--- config.mk ---
export PLATFORM = asap7
export DESIGN_NAME = bc_guess_entry
export DESIGN_NICKNAME = d
export VERILOG_FILES = /design/src/rtl/bc_guess_entry.sv
export SDC_FILE = /design/constraint.sdc
export NUM_CORES = 1
export LEC_CHECK = 0
export ABC_AREA = 1
export BUFFER_PORTS_ARGS = -buffer_cell BUFx2_ASAP7_75t_R
export CORE_UTILIZATION = 30
export CORNER = BC
export DETAILED_ROUTE_END_ITERATION = 8
export GPL_ROUTABILITY_DRIVEN = 0
export HOLD_SLACK_MARGIN = 2.0
export PLACE_DENSITY = 0.47
export SKIP_CTS_REPAIR_TIMING = 1
export SLEW_MARGIN = 20
export SYNTH_ARGS = -nofsm -noshare
export SYNTH_HDL_FRONTEND = slang
export SYNTH_SLANG_ARGS = --single-unit
--- constraint.sdc ---
# times in ps, capacitances in fF
create_clock -name clock -period 206 [get_ports clock]
set_input_delay 0 -clock clock [delete_from_list [all_inputs] [get_ports clock]]
set_output_delay 0 -clock clock [all_outputs]
set_load 10 [all_outputs]
--- src/rtl/bc_guess_entry.sv ---
// bc_guess_entry
//   Player-side front end for the bulls-and-cows core. Buffers four BCD digits,
//   validates them (range, optional uniqueness), hands the guess to the core
//   with a confirm strobe and latches the bulls/cows result for display.
//   Used unchanged for both secret entry and guess entry.
//
// Ports
//   clock        system clock, rising edge
//   reset        asynchronous active-low reset
//   digit_in     digit value from switches
//   digit_load   pulse: append digit_in to the buffer
//   enter        pulse: submit the buffer
//   clear        pulse: empty the buffer and abort
//   core_ready   core can accept a guess/secret
//   result_valid pulse: bulls_in/cows_in are valid
//   bulls_in     bulls from the core (0..4)
//   cows_in      cows from the core (0..4)
//   guess        {d3,d2,d1,d0}, first-entered digit in [15:12]
//   confirm      submission strobe to the core
//   digit_count  digits buffered (0..4)
//   busy         high in CHECK, SEND and WAIT
//   err          0 none, 1 bad digit, 2 incomplete, 3 duplicate, 4 timeout
//   bulls, cows  latched result
//   win          latched bulls==4
module bc_guess_entry #(
  parameter int CONFIRM_CYCLES = 1,
  parameter int TIMEOUT        = 255,
  parameter int UNIQUE_DIGITS  = 1
) (
  input  logic        clock,
  input  logic        reset,
  input  logic [3:0]  digit_in,
  input  logic        digit_load,
  input  logic        enter,
  input  logic        clear,
  input  logic        core_ready,
  input  logic        result_valid,
  input  logic [2:0]  bulls_in,
  input  logic [2:0]  cows_in,
  output logic [15:0] guess,
  output logic        confirm,
  output logic [2:0]  digit_count,
  output logic        busy,
  output logic [2:0]  err,
  output logic [2:0]  bulls,
  output logic [2:0]  cows,
  output logic        win
);

  typedef enum logic [2:0] {ENTRY, CHECK, SEND, WAIT, DONE} state_t;

  localparam logic [3:0]  CC_LAST = 4'(CONFIRM_CYCLES);
  localparam logic [15:0] TO_LAST = 16'(TIMEOUT - 1);

  localparam logic [2:0] ERR_NONE = 3'd0;
  localparam logic [2:0] ERR_BAD  = 3'd1;
  localparam logic [2:0] ERR_INC  = 3'd2;
  localparam logic [2:0] ERR_DUP  = 3'd3;
  localparam logic [2:0] ERR_TO   = 3'd4;

  state_t      state, state_nxt;
  logic [15:0] guess_nxt;
  logic        confirm_nxt;
  logic [2:0]  count_nxt;
  logic        busy_nxt;
  logic [2:0]  err_nxt;
  logic [2:0]  bulls_nxt, cows_nxt;
  logic        win_nxt;
  logic [3:0]  ccnt, ccnt_nxt;   // confirm cycles already issued
  logic [15:0] tcnt, tcnt_nxt;   // cycles spent in WAIT

  // Any pair of the four nibbles equal.
  function automatic logic has_dup(input logic [15:0] g);
    return (g[15:12] == g[11:8]) || (g[15:12] == g[7:4]) || (g[15:12] == g[3:0]) ||
           (g[11:8]  == g[7:4])  || (g[11:8]  == g[3:0]) || (g[7:4]   == g[3:0]);
  endfunction

  always_ff @(posedge clock or negedge reset) begin
    if (!reset) begin
      state       <= ENTRY;
      guess       <= '0;
      confirm     <= 1'b0;
      digit_count <= '0;
      busy        <= 1'b0;
      err         <= ERR_NONE;
      bulls       <= '0;
      cows        <= '0;
      win         <= 1'b0;
      ccnt        <= '0;
      tcnt        <= '0;
    end else begin
      state       <= state_nxt;
      guess       <= guess_nxt;
      confirm     <= confirm_nxt;
      digit_count <= count_nxt;
      busy        <= busy_nxt;
      err         <= err_nxt;
      bulls       <= bulls_nxt;
      cows        <= cows_nxt;
      win         <= win_nxt;
      ccnt        <= ccnt_nxt;
      tcnt        <= tcnt_nxt;
    end
  end

  always_comb begin
    state_nxt   = state;
    guess_nxt   = guess;
    confirm_nxt = 1'b0;
    count_nxt   = digit_count;
    err_nxt     = err;
    bulls_nxt   = bulls;
    cows_nxt    = cows;
    win_nxt     = win;
    ccnt_nxt    = ccnt;
    tcnt_nxt    = tcnt;

    if (clear) begin
      // clear beats every other input in every state
      state_nxt = ENTRY;
      guess_nxt = '0;
      count_nxt = '0;
      err_nxt   = ERR_NONE;
      ccnt_nxt  = '0;
      tcnt_nxt  = '0;
      if (state == DONE) begin
        bulls_nxt = '0;
        cows_nxt  = '0;
        win_nxt   = 1'b0;
      end
    end else begin
      case (state)
        ENTRY: begin
          if (enter) begin
            if (digit_count == 3'd4) begin
              state_nxt = CHECK;
              err_nxt   = ERR_NONE;
            end else begin
              err_nxt = ERR_INC;
            end
          end else if (digit_load) begin
            // a full buffer swallows further digits without complaint
            if (digit_count != 3'd4) begin
              if (digit_in > 4'd9) begin
                err_nxt = ERR_BAD;
              end else begin
                guess_nxt = {guess[11:0], digit_in};
                count_nxt = digit_count + 3'd1;
                err_nxt   = ERR_NONE;
              end
            end
          end
        end
        CHECK: begin
          if ((UNIQUE_DIGITS != 0) && has_dup(guess)) begin
            err_nxt   = ERR_DUP;
            guess_nxt = '0;
            count_nxt = '0;
            state_nxt = ENTRY;
          end else begin
            ccnt_nxt  = '0;
            state_nxt = SEND;
          end
        end
        SEND: begin
          // once started, the strobe runs its full length regardless of core_ready
          if (confirm) begin
            if (ccnt == CC_LAST) begin
              state_nxt = WAIT;
              tcnt_nxt  = '0;
            end else begin
              confirm_nxt = 1'b1;
              ccnt_nxt    = ccnt + 4'd1;
            end
          end else if (core_ready) begin
            confirm_nxt = 1'b1;
            ccnt_nxt    = 4'd1;
          end
        end
        WAIT: begin
          // a result arriving on the last allowed cycle still wins over timeout
          if (result_valid) begin
            bulls_nxt = bulls_in;
            cows_nxt  = cows_in;
            win_nxt   = (bulls_in == 3'd4);
            guess_nxt = '0;
            count_nxt = '0;
            state_nxt = (bulls_in == 3'd4) ? DONE : ENTRY;
          end else if (tcnt == TO_LAST) begin
            err_nxt   = ERR_TO;
            guess_nxt = '0;
            count_nxt = '0;
            state_nxt = ENTRY;
          end else begin
            tcnt_nxt = tcnt + 16'd1;
          end
        end
        DONE: begin
          state_nxt = DONE;
        end
        default: begin
          state_nxt = ENTRY;
        end
      endcase
    end

    busy_nxt = (state_nxt == CHECK) || (state_nxt == SEND) || (state_nxt == WAIT);
  end

endmodule

Yosys cells after proc, flatten, opt, wreduce, memory -nomap -nowiden
Cells that the tools add are included.
{"block": "word_totals", "reg_bits": 54, "latchBits": 0, "mem_bits_rw": 0, "mem_bits_ro": 0, "input_bits": 17, "output_inout_bits": 31, "wordCells": 134, "mem_count": 0}
{"block": "classes", "addsub": 3, "mul": 0, "n_div": 0, "magnitude_cmp": 1, "eq_ne": 35, "shift": 0, "mux": 66, "bitwise": 0, "reduce_logical": 18}
{"op": "two-way mux 16 bit", "n": 13}
{"op": "two-way mux 3 bit", "n": 30}
{"op": "one-hot mux 16 bit (3 select lines)", "n": 1}
{"op": "inequality test 3 bit, second input constant", "n": 12}
{"op": "one-hot mux 16 bit (2 select lines)", "n": 1}
{"op": "== test 4 bit", "n": 6}
{"op": "two-way mux 4 bit", "n": 5}
{"op": "inequality test 4 bit, second input constant", "n": 5}
{"op": "one-hot mux 3 bit (3 select lines)", "n": 2}
{"op": "adder 16 x 1 -> 16 bit, second input constant", "n": 1}
{"op": "== test 16 x 8 -> 1 bit, second input constant", "n": 1}
{"op": "one-hot mux 3 bit (5 select lines)", "n": 1}
{"op": "== test 3 x 2 -> 1 bit, second input constant", "n": 4}
{"op": "two-way mux 1 bit", "n": 10}
{"op": "== test 3 bit, second input constant", "n": 3}
{"op": "one-hot mux 4 bit (2 select lines)", "n": 1}
{"op": "logical OR 1 bit", "n": 7}
{"op": "AND reduction 7 bit", "n": 1}
{"op": "== test 3 x 1 -> 1 bit, second input constant", "n": 2}
{"op": "AND reduction 6 bit", "n": 1}
{"op": "nonzero test 3 bit", "n": 2}
{"op": "AND reduction 5 bit", "n": 1}
{"op": "adder 4 x 1 -> 4 bit, second input constant", "n": 1}
{"op": "== test 4 x 1 -> 1 bit, second input constant", "n": 1}
{"op": "other kinds (9)", "n": 11}

Logic depth before layout (Yosys ltp)
Gate-level depths: netlist of run 1.
{"block": "depth", "word_depth": 12, "ltp_mapped": 12, "ltp_nobuf": 10}

Least setup slack after synthesis of run 1
OpenSTA, ideal clock, no wires.
{"block": "synth_timing", "kind": "register -> register", "start": "register tcnt[4]", "end": "register guess[0]", "setup_time_ps": 15.0, "arrival_ps": 200.7, "required_ps": 191.0, "path_slack_ps": -9.7, "path_stages_with_launch": 11, "path_buffers": 2, "synth_period_minus_slack_ps": 215.7, "cell_sequence": "DFFASRHQNx1 NOR2x2 NAND2x2 NOR2x2 AOI21x1 NAND2x2 AOI21x1 BUFx8 BUFx6f OAI21x1 NAND2x2"}
{"block": "synth_between", "elab_chain_cells": 3}
{"item": "start: declaration", "line_no": "70", "rtl": "logic [15:0] tcnt, tcnt_nxt;"}
{"item": "start signal: assignment", "line_no": "102", "rtl": "tcnt <= tcnt_nxt;"}
{"item": "== test 16 x 8 -> 1 bit", "line_no": "189", "rtl": "end else if (tcnt == TO_LAST) begin"}
{"item": "inequality test 4 bit (no source line)"}
{"item": "AND reduction 7 bit (no source line)"}
{"item": "end signal: assignment", "line_no": "93", "rtl": "guess <= guess_nxt;"}
{"item": "end: declaration", "line_no": "40", "rtl": "output logic [15:0] guess,"}
No other way between the ends.
A chain may end at the register's enable or synchronous reset.

Worst setup path in the final report of run 1
{"block": "layout_timing", "start": "register guess[1]", "end": "register guess[6]"}
{"block": "layout_between", "elab_chain_cells": 7, "elab_cells_between_ends": 9, "cone_classes": "eq/ne: 4; reduce/logical: 5"}
{"item": "== test 4 bit", "line_no": "74", "rtl": "return (g[15:12] == g[11:8]) || (g[15:12] == g[7:4]) || (g[15:12] == g[3:0]) ||"}
{"item": "logical OR 1 bit (2 in a row)", "line_no": "74"}
{"item": "logical OR 1 bit", "line_no": "75", "rtl": "(g[11:8] == g[7:4]) || (g[11:8] == g[3:0]) || (g[7:4] == g[3:0]);"}
{"item": "logical OR 1 bit (*)", "line_no": "75"}
{"item": "inequality test 3 bit (no source line) (*)"}
{"item": "AND reduction 7 bit (no source line) (*)"}
Mark *: on every way between the ends. The rest lies on a longest branch, timed or not.

==> impl_metrics.py, run 1 <==
metrics = {
    "outcome": {
        "status": "finished with violations",
        "violations": "negative setup slack",
    },
    "floorplanning": {
        "fp-row-count": 52,
        "die-area_um2": 264,
        "die_w_um": 16.3,
        "die_y_um": 16.3,
        "initial_core_util_pct": 30.6,
        "io_pins": 48,
        "core_area_um2": 199,
    },
    "route": {
        "m2_length_um": 529,
        "route.m3.wl_um": 620,
        "ant_nets": 0,
        "route.m4.wl_um": 60,
        "wl_per_cell_um": 1.67,
        "viasPerCell": 5.71,
        "drt-initial-drc-count": 55,
        "wirelength_um": 1250,
        "remaining_drc_errors": 0,
        "dr.pass1.iters": 4,
        "vias": 4280,
    },
    "cts": {
        "ctsHtreeMaxLevel": 2,
        "clock_latency_ps": 47,
        "cts_sinks": 54,
        "cts-root-buf": "BUFx4",
        "clk_pin_slew_worst_paths_ps": 22,
        "clock_path_buffers": 2,
        "cts_buffers": 5,
        "cts_tree": "built",
    },
    "placed_design": {
        "placed_area_um2": 74.6,
        "dp.cells": 689,
        "dpl.hpwl_um": 945,
        "io_buffers": 47,
    },
    "setup_path": {
        "max_stage_delay_ps": 50,
        "cp.arrival_ps": 247,
        "rr_endpoint": "guess[6]$_DFFE_PN0P_",
        "crit_start": "guess[1]$_DFFE_PN0P_",
        "worst_r2r_path_depth": 10,
        "path_cells": "BUFx6f > XOR2x2 > NOR2x1 > AND2x2 > NOR2x2 > NAND2x2 > AOI21x1 > BUFx3 > OAI21x1 > NAND2x2",
        "path_common_cell": "NAND2x2",
        "cp_max_fo": 9,
        "critical_path_class": "reg2reg",
        "r2r-start": "guess[1]$_DFFE_PN0P_",
        "startpoint_type": "flop",
        "critPathSlowestCell": "DFFASRHQNx1",
        "rrSetupSlack_ps": -8,
        "cp.required_ps": 239,
        "end_kind": "flop",
    },
    "global_route": {
        "grt_pass1_wl_um": 1940,
        "overflow": 0,
        "grt_pass1_vias": 3925,
        "grt_max_degree": 30,
        "grt_usage_pct": 5.75,
    },
    "layout": {
        "area_delta_synth_final_pct": 30.8,
        "fin_area_um2": 79.7,
        "nNetsFinal": 662,
        "drive_gt1_share_pct": 46.0,
        "fin_cells": 749,
        "diodes": 0,
        "fill_cells": 1023,
        "fin_util_pct": 40.0,
    },
    "sta": {
        "fin_setup_tns_ps": -151,
        "slew_viol_final": 0,
        "fin_hold_ws_ps": 3.68,
        "setup_slack_ps": -7.92,
        "worstMarginPinSlew_ps": 87.7,
        "report.final.setup_viol": 24,
        "period_share_pct": 104,
        "fmax_mhz": 4670,
        "finClkSkew_ps": 4.09,
        "grt_setup_unrepaired": "true",
        "slew-limit-headroom_pct": 72.6,
        "fin_crit_ps": 214,
        "hold_violations": 0,
    },
    "job": {
        "maxCapViolCount": 0,
    },
    "hold_path": {
        "worstHoldPathType": "in2reg",
        "worstHoldStart": "digit_in[0]",
        "worstHoldEndpoint": "guess[0]$_DFFE_PN0P_",
        "whs_path_depth": 6,
    },
    "power": {
        "power.switching_mw": 0.393,
        "p_seq_share_pct": 30.1,
        "clockPowerShare_pct": 23.2,
        "internal-power_mw": 0.483,
        "power_frac_comb_pct": 46.7,
        "swShare_pct": 44.8,
        "peakVddDrop_mv": 3.75,
        "p_leak_nw": 49.9,
        "pwr_density_cell_mw_per_mm2": 11000,
    },
    "synth": {
        "ys_seq_elements": 54,
        "ys_seq_area_share_pct": 33.6,
        "synth_area_um2": 61.0,
        "yosysWarnings": 1,
        "avgSynthCellArea_um2": 0.141,
        "synthCells": 433,
        "yosysUniqueCellTypes": 34,
    },
}
-- worst max-delay path, delay by kind of cell (launching register included) --
family / cells / cell delay, ps
AND/OR/NAND/NOR: 5 / 54
flip-flops: 1 / 50
XOR/XNOR: 1 / 25
AO/OA/AOI/OAI: 2 / 25
buffers and inverters: 2 / 44
-- registers in the layout, indices dropped and copies added, names as in the netlist --
signal / count
guess: 16
state: 3
err: 3
confirm: 1
ccnt: 4
digit_count: 3
bulls: 3
win: 1
tcnt: 16
busy: 1
cows: 3
-- cell usage after synthesis --
| cell type | instances | share of area (%) |
|---|---|---|
| AND4x1 | 1 | 0.17 |
| INVx3 | 2 | 0.24 |
| XNOR2x1 | 8 | 2.3 |
| AND3x1 | 11 | 1.6 |
| AO32x1 | 8 | 1.5 |
| BUFx6f | 9 | 2.2 |
| BUFx10 | 1 | 0.33 |
| OR4x1 | 2 | 0.33 |
| NOR3x1 | 1 | 0.26 |
| AO21x1 | 12 | 1.7 |
| OAI22x1 | 12 | 2.9 |
| INVx1 | 56 | 4.0 |
| BUFx3 | 1 | 0.14 |
| BUFx8 | 1 | 0.29 |
| OR2x4 | 1 | 0.19 |
| AOI21x1 | 13 | 2.5 |
| TIEHIx1 | 1 | 0.072 |
| INVx2 | 6 | 0.57 |
| NAND2x1 | 45 | 6.5 |
| AND2x2 | 25 | 3.6 |
| DFFASRHQNx1 | 54 | 34 |
| NOR2x2 | 12 | 2.9 |
| OA21x2 | 7 | 1.2 |
| NAND2x2 | 45 | 11 |
| INVx5 | 1 | 0.17 |
| BUFx2 | 1 | 0.12 |
| AND3x4 | 1 | 0.33 |
| NOR2x1 | 33 | 4.7 |
| XNOR2x2 | 3 | 0.79 |
| BUFx12f | 1 | 0.43 |
| NAND3x1 | 1 | 0.26 |
| OAI21x1 | 29 | 5.5 |
| XOR2x1 | 12 | 3.4 |
| XOR2x2 | 17 | 4.5 |
-- layout make-up --
type	count	area [um2]	share of cell area, %
clock inverters	2	0.175	0.219
multi-input cells	299	35.5	44.6
inverters	65	3.11	3.90
repair inverters	1	0.117	0.146
flip-flops and latches	54	20.5	25.7
well taps	104	3.03	3.80
repair buffers	165	14.4	18.1
clock buffers	5	0.510	0.640
tie cells	54	2.36	2.96
-- stage by stage --
stage	power, mW	setup slack [ps]
3_3_place_gp	0.663	-5.95
6_report	0.876	-7.92
4_1_cts	0.866	-9.72
5_1_grt	0.910	-17.2
2_1_floorplan	0.588	-8.86
3_5_place_dp	0.664	-6.86
-- cell families after synthesis --
logic type | Yosys count | share of synthesized area [%]
compound gates | 81 | 15.3
xor+xnor | 40 | 11.0
buf+inv | 79 | 8.47
flops | 54 | 33.6
other cells | 1 | 0.0718
simple gates | 178 | 31.5
-- layer usage --
metal  vias to the layer above  part of all wire, %  global-route usage, %
M7                           -                    0                      0
M6                           0                    0                      0
M5                           0                  3.4                   1.54
M4                          47                  4.8                   1.56
M3                         143                   49                   11.3
M2                        2402                   42                   13.6
M1                        1688                    -                      -
-- power groups by stage --
stage               Combinational (mW)  Clock (mW)  Sequential [mW]
global route                     0.426       0.220            0.265
floorplan                        0.308           0            0.280
detailed placement               0.392           0            0.272
global placement                 0.391           0            0.271
CTS                              0.393       0.210            0.264
finish                           0.409       0.203            0.264
-- placed cells by master, fill, tap and decap left out, types with 3 or more instances in the layout --
cell and instances:
AO21x1 12, NAND2x1 43, BUFx4 5, OAI22x1 12
AO32x1 8, NOR2x2 13, AND2x2 24, INVx2 6
NAND2x2 47, AOI21x1 13, NOR2x1 32, INVx1 55
XOR2x2 17, XNOR2x2 3, XOR2x1 12, OA21x2 7
BUFx3 44, BUFx6f 24, XNOR2x1 8, AND3x1 11
DFFASRHQNx1 54, TIEHIx1 54, BUFx2 97, OAI21x1 29
-- worst max path at each step --
stage	end	slack [ps]	depth (start not counted)
after floorplan	guess[0]$_DFFE_PN0P_	-9	10
after global placement	ccnt[0]$_DFFE_PN0P_	-6	11
after detailed placement	ccnt[0]$_DFFE_PN0P_	-7	11
after CTS	ccnt[0]$_DFFE_PN0P_	-10	11
after global routing	guess[1]$_DFFE_PN0P_	-17	11
final	guess[6]$_DFFE_PN0P_	-8	10
(Power assumes the default switching activity.)
==> run 2: changes to the inputs <==
Settings changed: PLACE_DENSITY 0.47 to 0.45.
Clock period 206 ps to 198 ps, I/O delays scaled along.
==> impl_metrics.py, run 2 (synthesis results as in run 1) <==
metrics = {
    "setup_path": {
        "cp.arrival_ps": 249,
        "critical_path_class": "reg2reg",
        "worst-path-buf-inv": 1,
        "cp.required_ps": 231,
        "path_cells": "XOR2x2 > NOR2x1 > NAND2x2 > NAND2x2 > NOR2x2 > NAND2x2 > AOI21x1 > BUFx6f > OAI21x1 > NAND2x2",
        "end_kind": "flop",
        "cp_top_family": "flip-flops",
        "cp_max_fo": 9,
        "critPathSlowestCell": "DFFASRHQNx1",
        "max_stage_delay_ps": 58,
        "startpoint_type": "flop",
        "path_common_cell": "NAND2x2",
    },
    "route": {
        "wirelength_um": 1300,
        "ant_nets": 0,
        "route.m4.wl_um": 66,
        "vias": 4239,
        "drt-initial-drc-count": 99,
        "remaining_drc_errors": 0,
        "dr.pass1.iters": 3,
        "route.m3.wl_um": 635,
        "wl_per_cell_um": 1.71,
        "viasPerCell": 5.57,
        "m2_length_um": 562,
    },
    "placed_design": {
        "dp.cells": 700,
        "dpl.hpwl_um": 986,
        "preCtsSetupSlack_ps": -12.3,
        "io_buffers": 47,
        "placed_area_um2": 75.8,
    },
    "cts": {
        "clk_pin_slew_worst_paths_ps": 27,
        "clock_path_buffers": 2,
        "cts_tree": "built",
        "cts_buffers": 5,
        "cts_sinks": 54,
        "cts-root-buf": "BUFx4",
        "ctsHtreeMaxLevel": 2,
        "clock_latency_ps": 48,
    },
    "global_route": {
        "overflow": 0,
        "grt_pass1_wl_um": 2050,
        "grt_usage_pct": 6.12,
        "grt_pass1_vias": 3986,
        "grt_max_degree": 27,
    },
    "sta": {
        "fin_hold_ws_ps": 2.27,
        "fin_crit_ps": 216,
        "grt_setup_unrepaired": "true",
        "report.final.setup_viol": 42,
        "fmax_mhz": 4630,
        "period_share_pct": 109,
        "worstMarginPinSlew_ps": 67.9,
        "slew_viol_final": 0,
        "hold_violations": 0,
        "fin_setup_tns_ps": -472,
        "slew-limit-headroom_pct": 78.8,
        "setup_slack_ps": -17.9,
        "finClkSkew_ps": 5.06,
    },
    "floorplanning": {
        "io_pins": 48,
        "core_area_um2": 199,
        "die-area_um2": 264,
        "die_y_um": 16.3,
        "die_w_um": 16.3,
        "initial_core_util_pct": 30.6,
        "fp-row-count": 52,
    },
    "layout": {
        "diodes": 0,
        "layout_commonest_cell": "BUFx2",
        "nNetsFinal": 673,
        "drive_gt1_share_pct": 47.5,
        "fill_cells": 1039,
        "area_delta_synth_final_pct": 33.3,
        "largestRegisters": "guess: 16 flops, tcnt: 16 flops, ccnt: 4 flops",
        "fin_area_um2": 81.2,
        "fin_cells": 761,
        "multi_input_comb_area_um2": 35.7,
        "seqCellArea_um2": 20.5,
        "most-common-layout-cells": "BUFx2 (95), BUFx3 (56), INVx1 (55)",
        "fin_util_pct": 40.7,
    },
    "outcome": {
        "status": "finished with violations",
        "violations": "negative setup slack",
    },
    "job": {
        "maxCapViolCount": 0,
    },
    "power": {
        "power_mw": 0.959,
        "pwr_density_cell_mw_per_mm2": 11800,
        "peakVddDrop_mv": 4.21,
        "p_leak_nw": 52.0,
    },
    "hold_path": {
        "worstHoldPathType": "in2reg",
    },
}
[run 2: power by group]
group	internal [mW]	total, mW	leakage, nW	switching (mW)
Clock	0.103	0.253	0.756	0.150
Combinational	0.175	0.432	45.8	0.257
Sequential	0.263	0.273	5.52	0.0103
Total	0.541	0.959	52.0	0.417
[run 2: final cells by class]
class,instances,area share [%]
Clock buffer,6,0.915
Clock inverter,2,0.233
Inverter,65,3.79
Multi-Input combinational cell,299,43.9
Sequential cell,54,25.2
Tap cell,104,3.73
Tie cell,54,2.91
Timing Repair Buffer,177,19.3
[run 2: metal layers]
| metal | vias up | GRT usage (%) | part of all wire [%] |
|---|---|---|---|
| M1 | 1709 | - | - |
| M5 | 0 | 1.58 | 2.9 |
| M4 | 40 | 1.65 | 5.1 |
| M2 | 2372 | 14.8 | 43 |
| M3 | 118 | 11.8 | 49 |
| M7 | - | 0 | 0 |
| M6 | 0 | 0 | 0 |
[run 2: path summary, 6_finish.rpt]
| path | start | endpoint | slack (ps) | depth (start not counted) |
|---|---|---|---|---|
| max reg2reg | guess[14]$_DFFE_PN0P_ | guess[9]$_DFFE_PN0P_ | -18 | 10 |
| min | bulls_in[2] | win$_DFFE_PN0P_ | 2 | 5 |
| min reg2reg | err[2]$_DFFE_PN0P_ | err[2]$_DFFE_PN0P_ | 46 | 3 |
| max | guess[14]$_DFFE_PN0P_ | guess[9]$_DFFE_PN0P_ | -18 | 10 |
| max in group asynchronous | reset | state[2]$_DFF_PN0_ | 136 | 6 |
| min in group asynchronous | reset | tcnt[6]$_DFFE_PN0P_ | 9 | 5 |
[run 2: worst register-to-register path, delay by kind of cell (launching register included)]
kind                      cells  stage delay (ps)
xor gates and xnor gates      1               33
and+or+nand+nor               6               60
buffers and inverters         1               20
DFF                           1               58
AOI/OAI and AO/OA             2               31
==> run 3: changes to the inputs <==
Settings changed: RECOVER_POWER from default to 50.
==> impl_metrics.py, run 3 (synthesis results as in run 1) <==
metrics = {
    "outcome": {
        "status": "finished with violations",
        "violations": "negative setup slack",
    },
    "route": {
        "wirelength_um": 1300,
        "drt-initial-drc-count": 99,
        "route.m3.wl_um": 636,
        "ant_nets": 0,
        "m2_length_um": 558,
        "dr.pass1.iters": 3,
        "route.m4.wl_um": 69,
        "vias": 4250,
        "routed.top_layer": "M5",
        "wl_per_cell_um": 1.71,
        "remaining_drc_errors": 0,
        "viasPerCell": 5.58,
    },
    "setup_path": {
        "cp_max_fo": 9,
        "rr_endpoint": "guess[9]$_DFFE_PN0P_",
        "worst_r2r_path_depth": 10,
        "r2r-start": "guess[14]$_DFFE_PN0P_",
        "end_kind": "flop",
        "rrSetupSlack_ps": -18,
        "path_common_cell": "NAND2x2",
        "cp.arrival_ps": 249,
        "critPathSlowestCell": "DFFASRHQNx1",
        "cp.required_ps": 231,
        "critical_path_class": "reg2reg",
        "max_stage_delay_ps": 58,
        "startpoint_type": "flop",
        "path_cells": "XOR2x2 > NOR2x1 > NAND2x2 > NAND2x2 > NOR2x2 > NAND2x2 > AOI21x1 > BUFx6f > OAI21x1 > NAND2x2",
    },
    "cts": {
        "cts_sinks": 54,
        "clock_latency_ps": 48,
        "clk_pin_slew_worst_paths_ps": 27,
        "ctsHtreeMaxLevel": 2,
        "cts_buffers": 5,
        "cts-root-buf": "BUFx4",
        "cts_tree": "built",
        "clock_path_buffers": 2,
    },
    "job": {
        "maxCapViolCount": 0,
    },
    "sta": {
        "hold_violations": 0,
        "slew-limit-headroom_pct": 69.9,
        "slew_viol_final": 0,
        "setup_slack_ps": -17.9,
        "grt_setup_unrepaired": "true",
        "period_share_pct": 109,
        "worstMarginPinSlew_ps": 96.4,
        "report.final.setup_viol": 42,
        "finClkSkew_ps": 5.07,
        "fin_crit_ps": 216,
        "fmax_mhz": 4630,
    },
    "hold_path": {
        "worstHoldPathType": "in2reg",
        "whs_path_depth": 5,
        "worstHoldEndpoint": "win$_DFFE_PN0P_",
        "worstHoldStart": "bulls_in[2]",
    },
    "power": {
        "peakVddDrop_mv": 4.22,
        "power_mw": 0.958,
        "p_leak_nw": 51.9,
        "pwr_density_cell_mw_per_mm2": 11800,
    },
    "placed_design": {
        "dp.cells": 700,
        "io_buffers": 47,
        "placed_area_um2": 75.8,
        "preCtsSetupSlack_ps": -12.3,
        "dpl.hpwl_um": 986,
    },
    "layout": {
        "drive_gt1_share_pct": 47.5,
        "largestRegisters": "guess: 16 flops, tcnt: 16 flops, ccnt: 4 flops",
        "diodes": 0,
        "fin_area_um2": 81.2,
        "area_delta_synth_final_pct": 33.1,
        "most-common-layout-cells": "BUFx2 (97), INVx1 (55), BUFx3 (55)",
        "layout_commonest_cell": "BUFx2",
        "fin_cells": 761,
        "nNetsFinal": 673,
    },
    "floorplanning": {
        "die_w_um": 16.3,
        "core_area_um2": 199,
        "io_pins": 48,
        "initial_core_util_pct": 30.6,
        "die_y_um": 16.3,
        "die-area_um2": 264,
        "fp-row-count": 52,
    },
    "global_route": {
        "grt_pass1_vias": 3986,
        "overflow": 0,
        "grt_usage_pct": 6.12,
        "grt_pass1_wl_um": 2050,
        "grt_max_degree": 27,
    },
}
run 3: cell types whose count changed in the layout (fill, tap and decap cells not counted):
cell    before  now
BUFx2       95   97
BUFx3       56   55
BUFx6f      25   24
run 3: through the flow:
step	TNS [ps]	hold WS, ps	util [%]
final	-473	2.21	40.7
after global routing	-810	1.70	40.7
after detailed placement	-315	15.0	38.0
after floorplan	-431	-16.9	-
after global placement	-280	14.9	38.0
after CTS	-476	-37.8	38.5
run 3: per-layer routing:
| layer | vias to the layer above | GRT usage [%] |
|---|---|---|
| M7 | - | 0 |
| M6 | 0 | 0 |
| M4 | 42 | 1.65 |
| M3 | 128 | 11.8 |
| M2 | 2371 | 14.8 |
| M1 | 1709 | - |
| M5 | 0 | 1.58 |
run 3: report_power, final:
group          total, mW  leakage (nW)  switching, mW  internal, mW
registers          0.273          5.52         0.0104         0.263
clock network      0.253         0.756          0.150         0.103
logic              0.432          45.7          0.257         0.175
run 3: worst max-delay path: cells and delay by family (launching register included):
family | cells | cell delay [ps]
simple gates | 6 | 58
buf+inv | 1 | 20
xor+xnor | 1 | 32
compound gates | 2 | 28
flops | 1 | 58
run 3: how the worst max path moves through the flow:
stage                                startpoint                     to  slack [ps]  cells past startpoint
final                     guess[14]$_DFFE_PN0P_   guess[9]$_DFFE_PN0P_         -18                     10
after global routing       guess[2]$_DFFE_PN0P_  guess[11]$_DFFE_PN0P_         -24                     10
after CTS                  guess[2]$_DFFE_PN0P_  guess[11]$_DFFE_PN0P_         -16                     10
after detailed placement   guess[9]$_DFFE_PN0P_   guess[6]$_DFFE_PN0P_         -12                     10
after global placement     guess[9]$_DFFE_PN0P_   guess[8]$_DFFE_PN0P_         -11                     10
after floorplan           guess[10]$_DFFE_PN0P_   guess[0]$_DFFE_PN0P_         -17                     10
run 3: area by class of cell:
cell class	instances	area [um2]
sequential	54	20.5
inverter	65	3.08
tie	54	2.36
multi-input combinational	299	35.7
fill	1042	118
tap	104	3.03
clock buffer	6	0.744
timing repair buffer	177	15.6
clock inverter	2	0.190
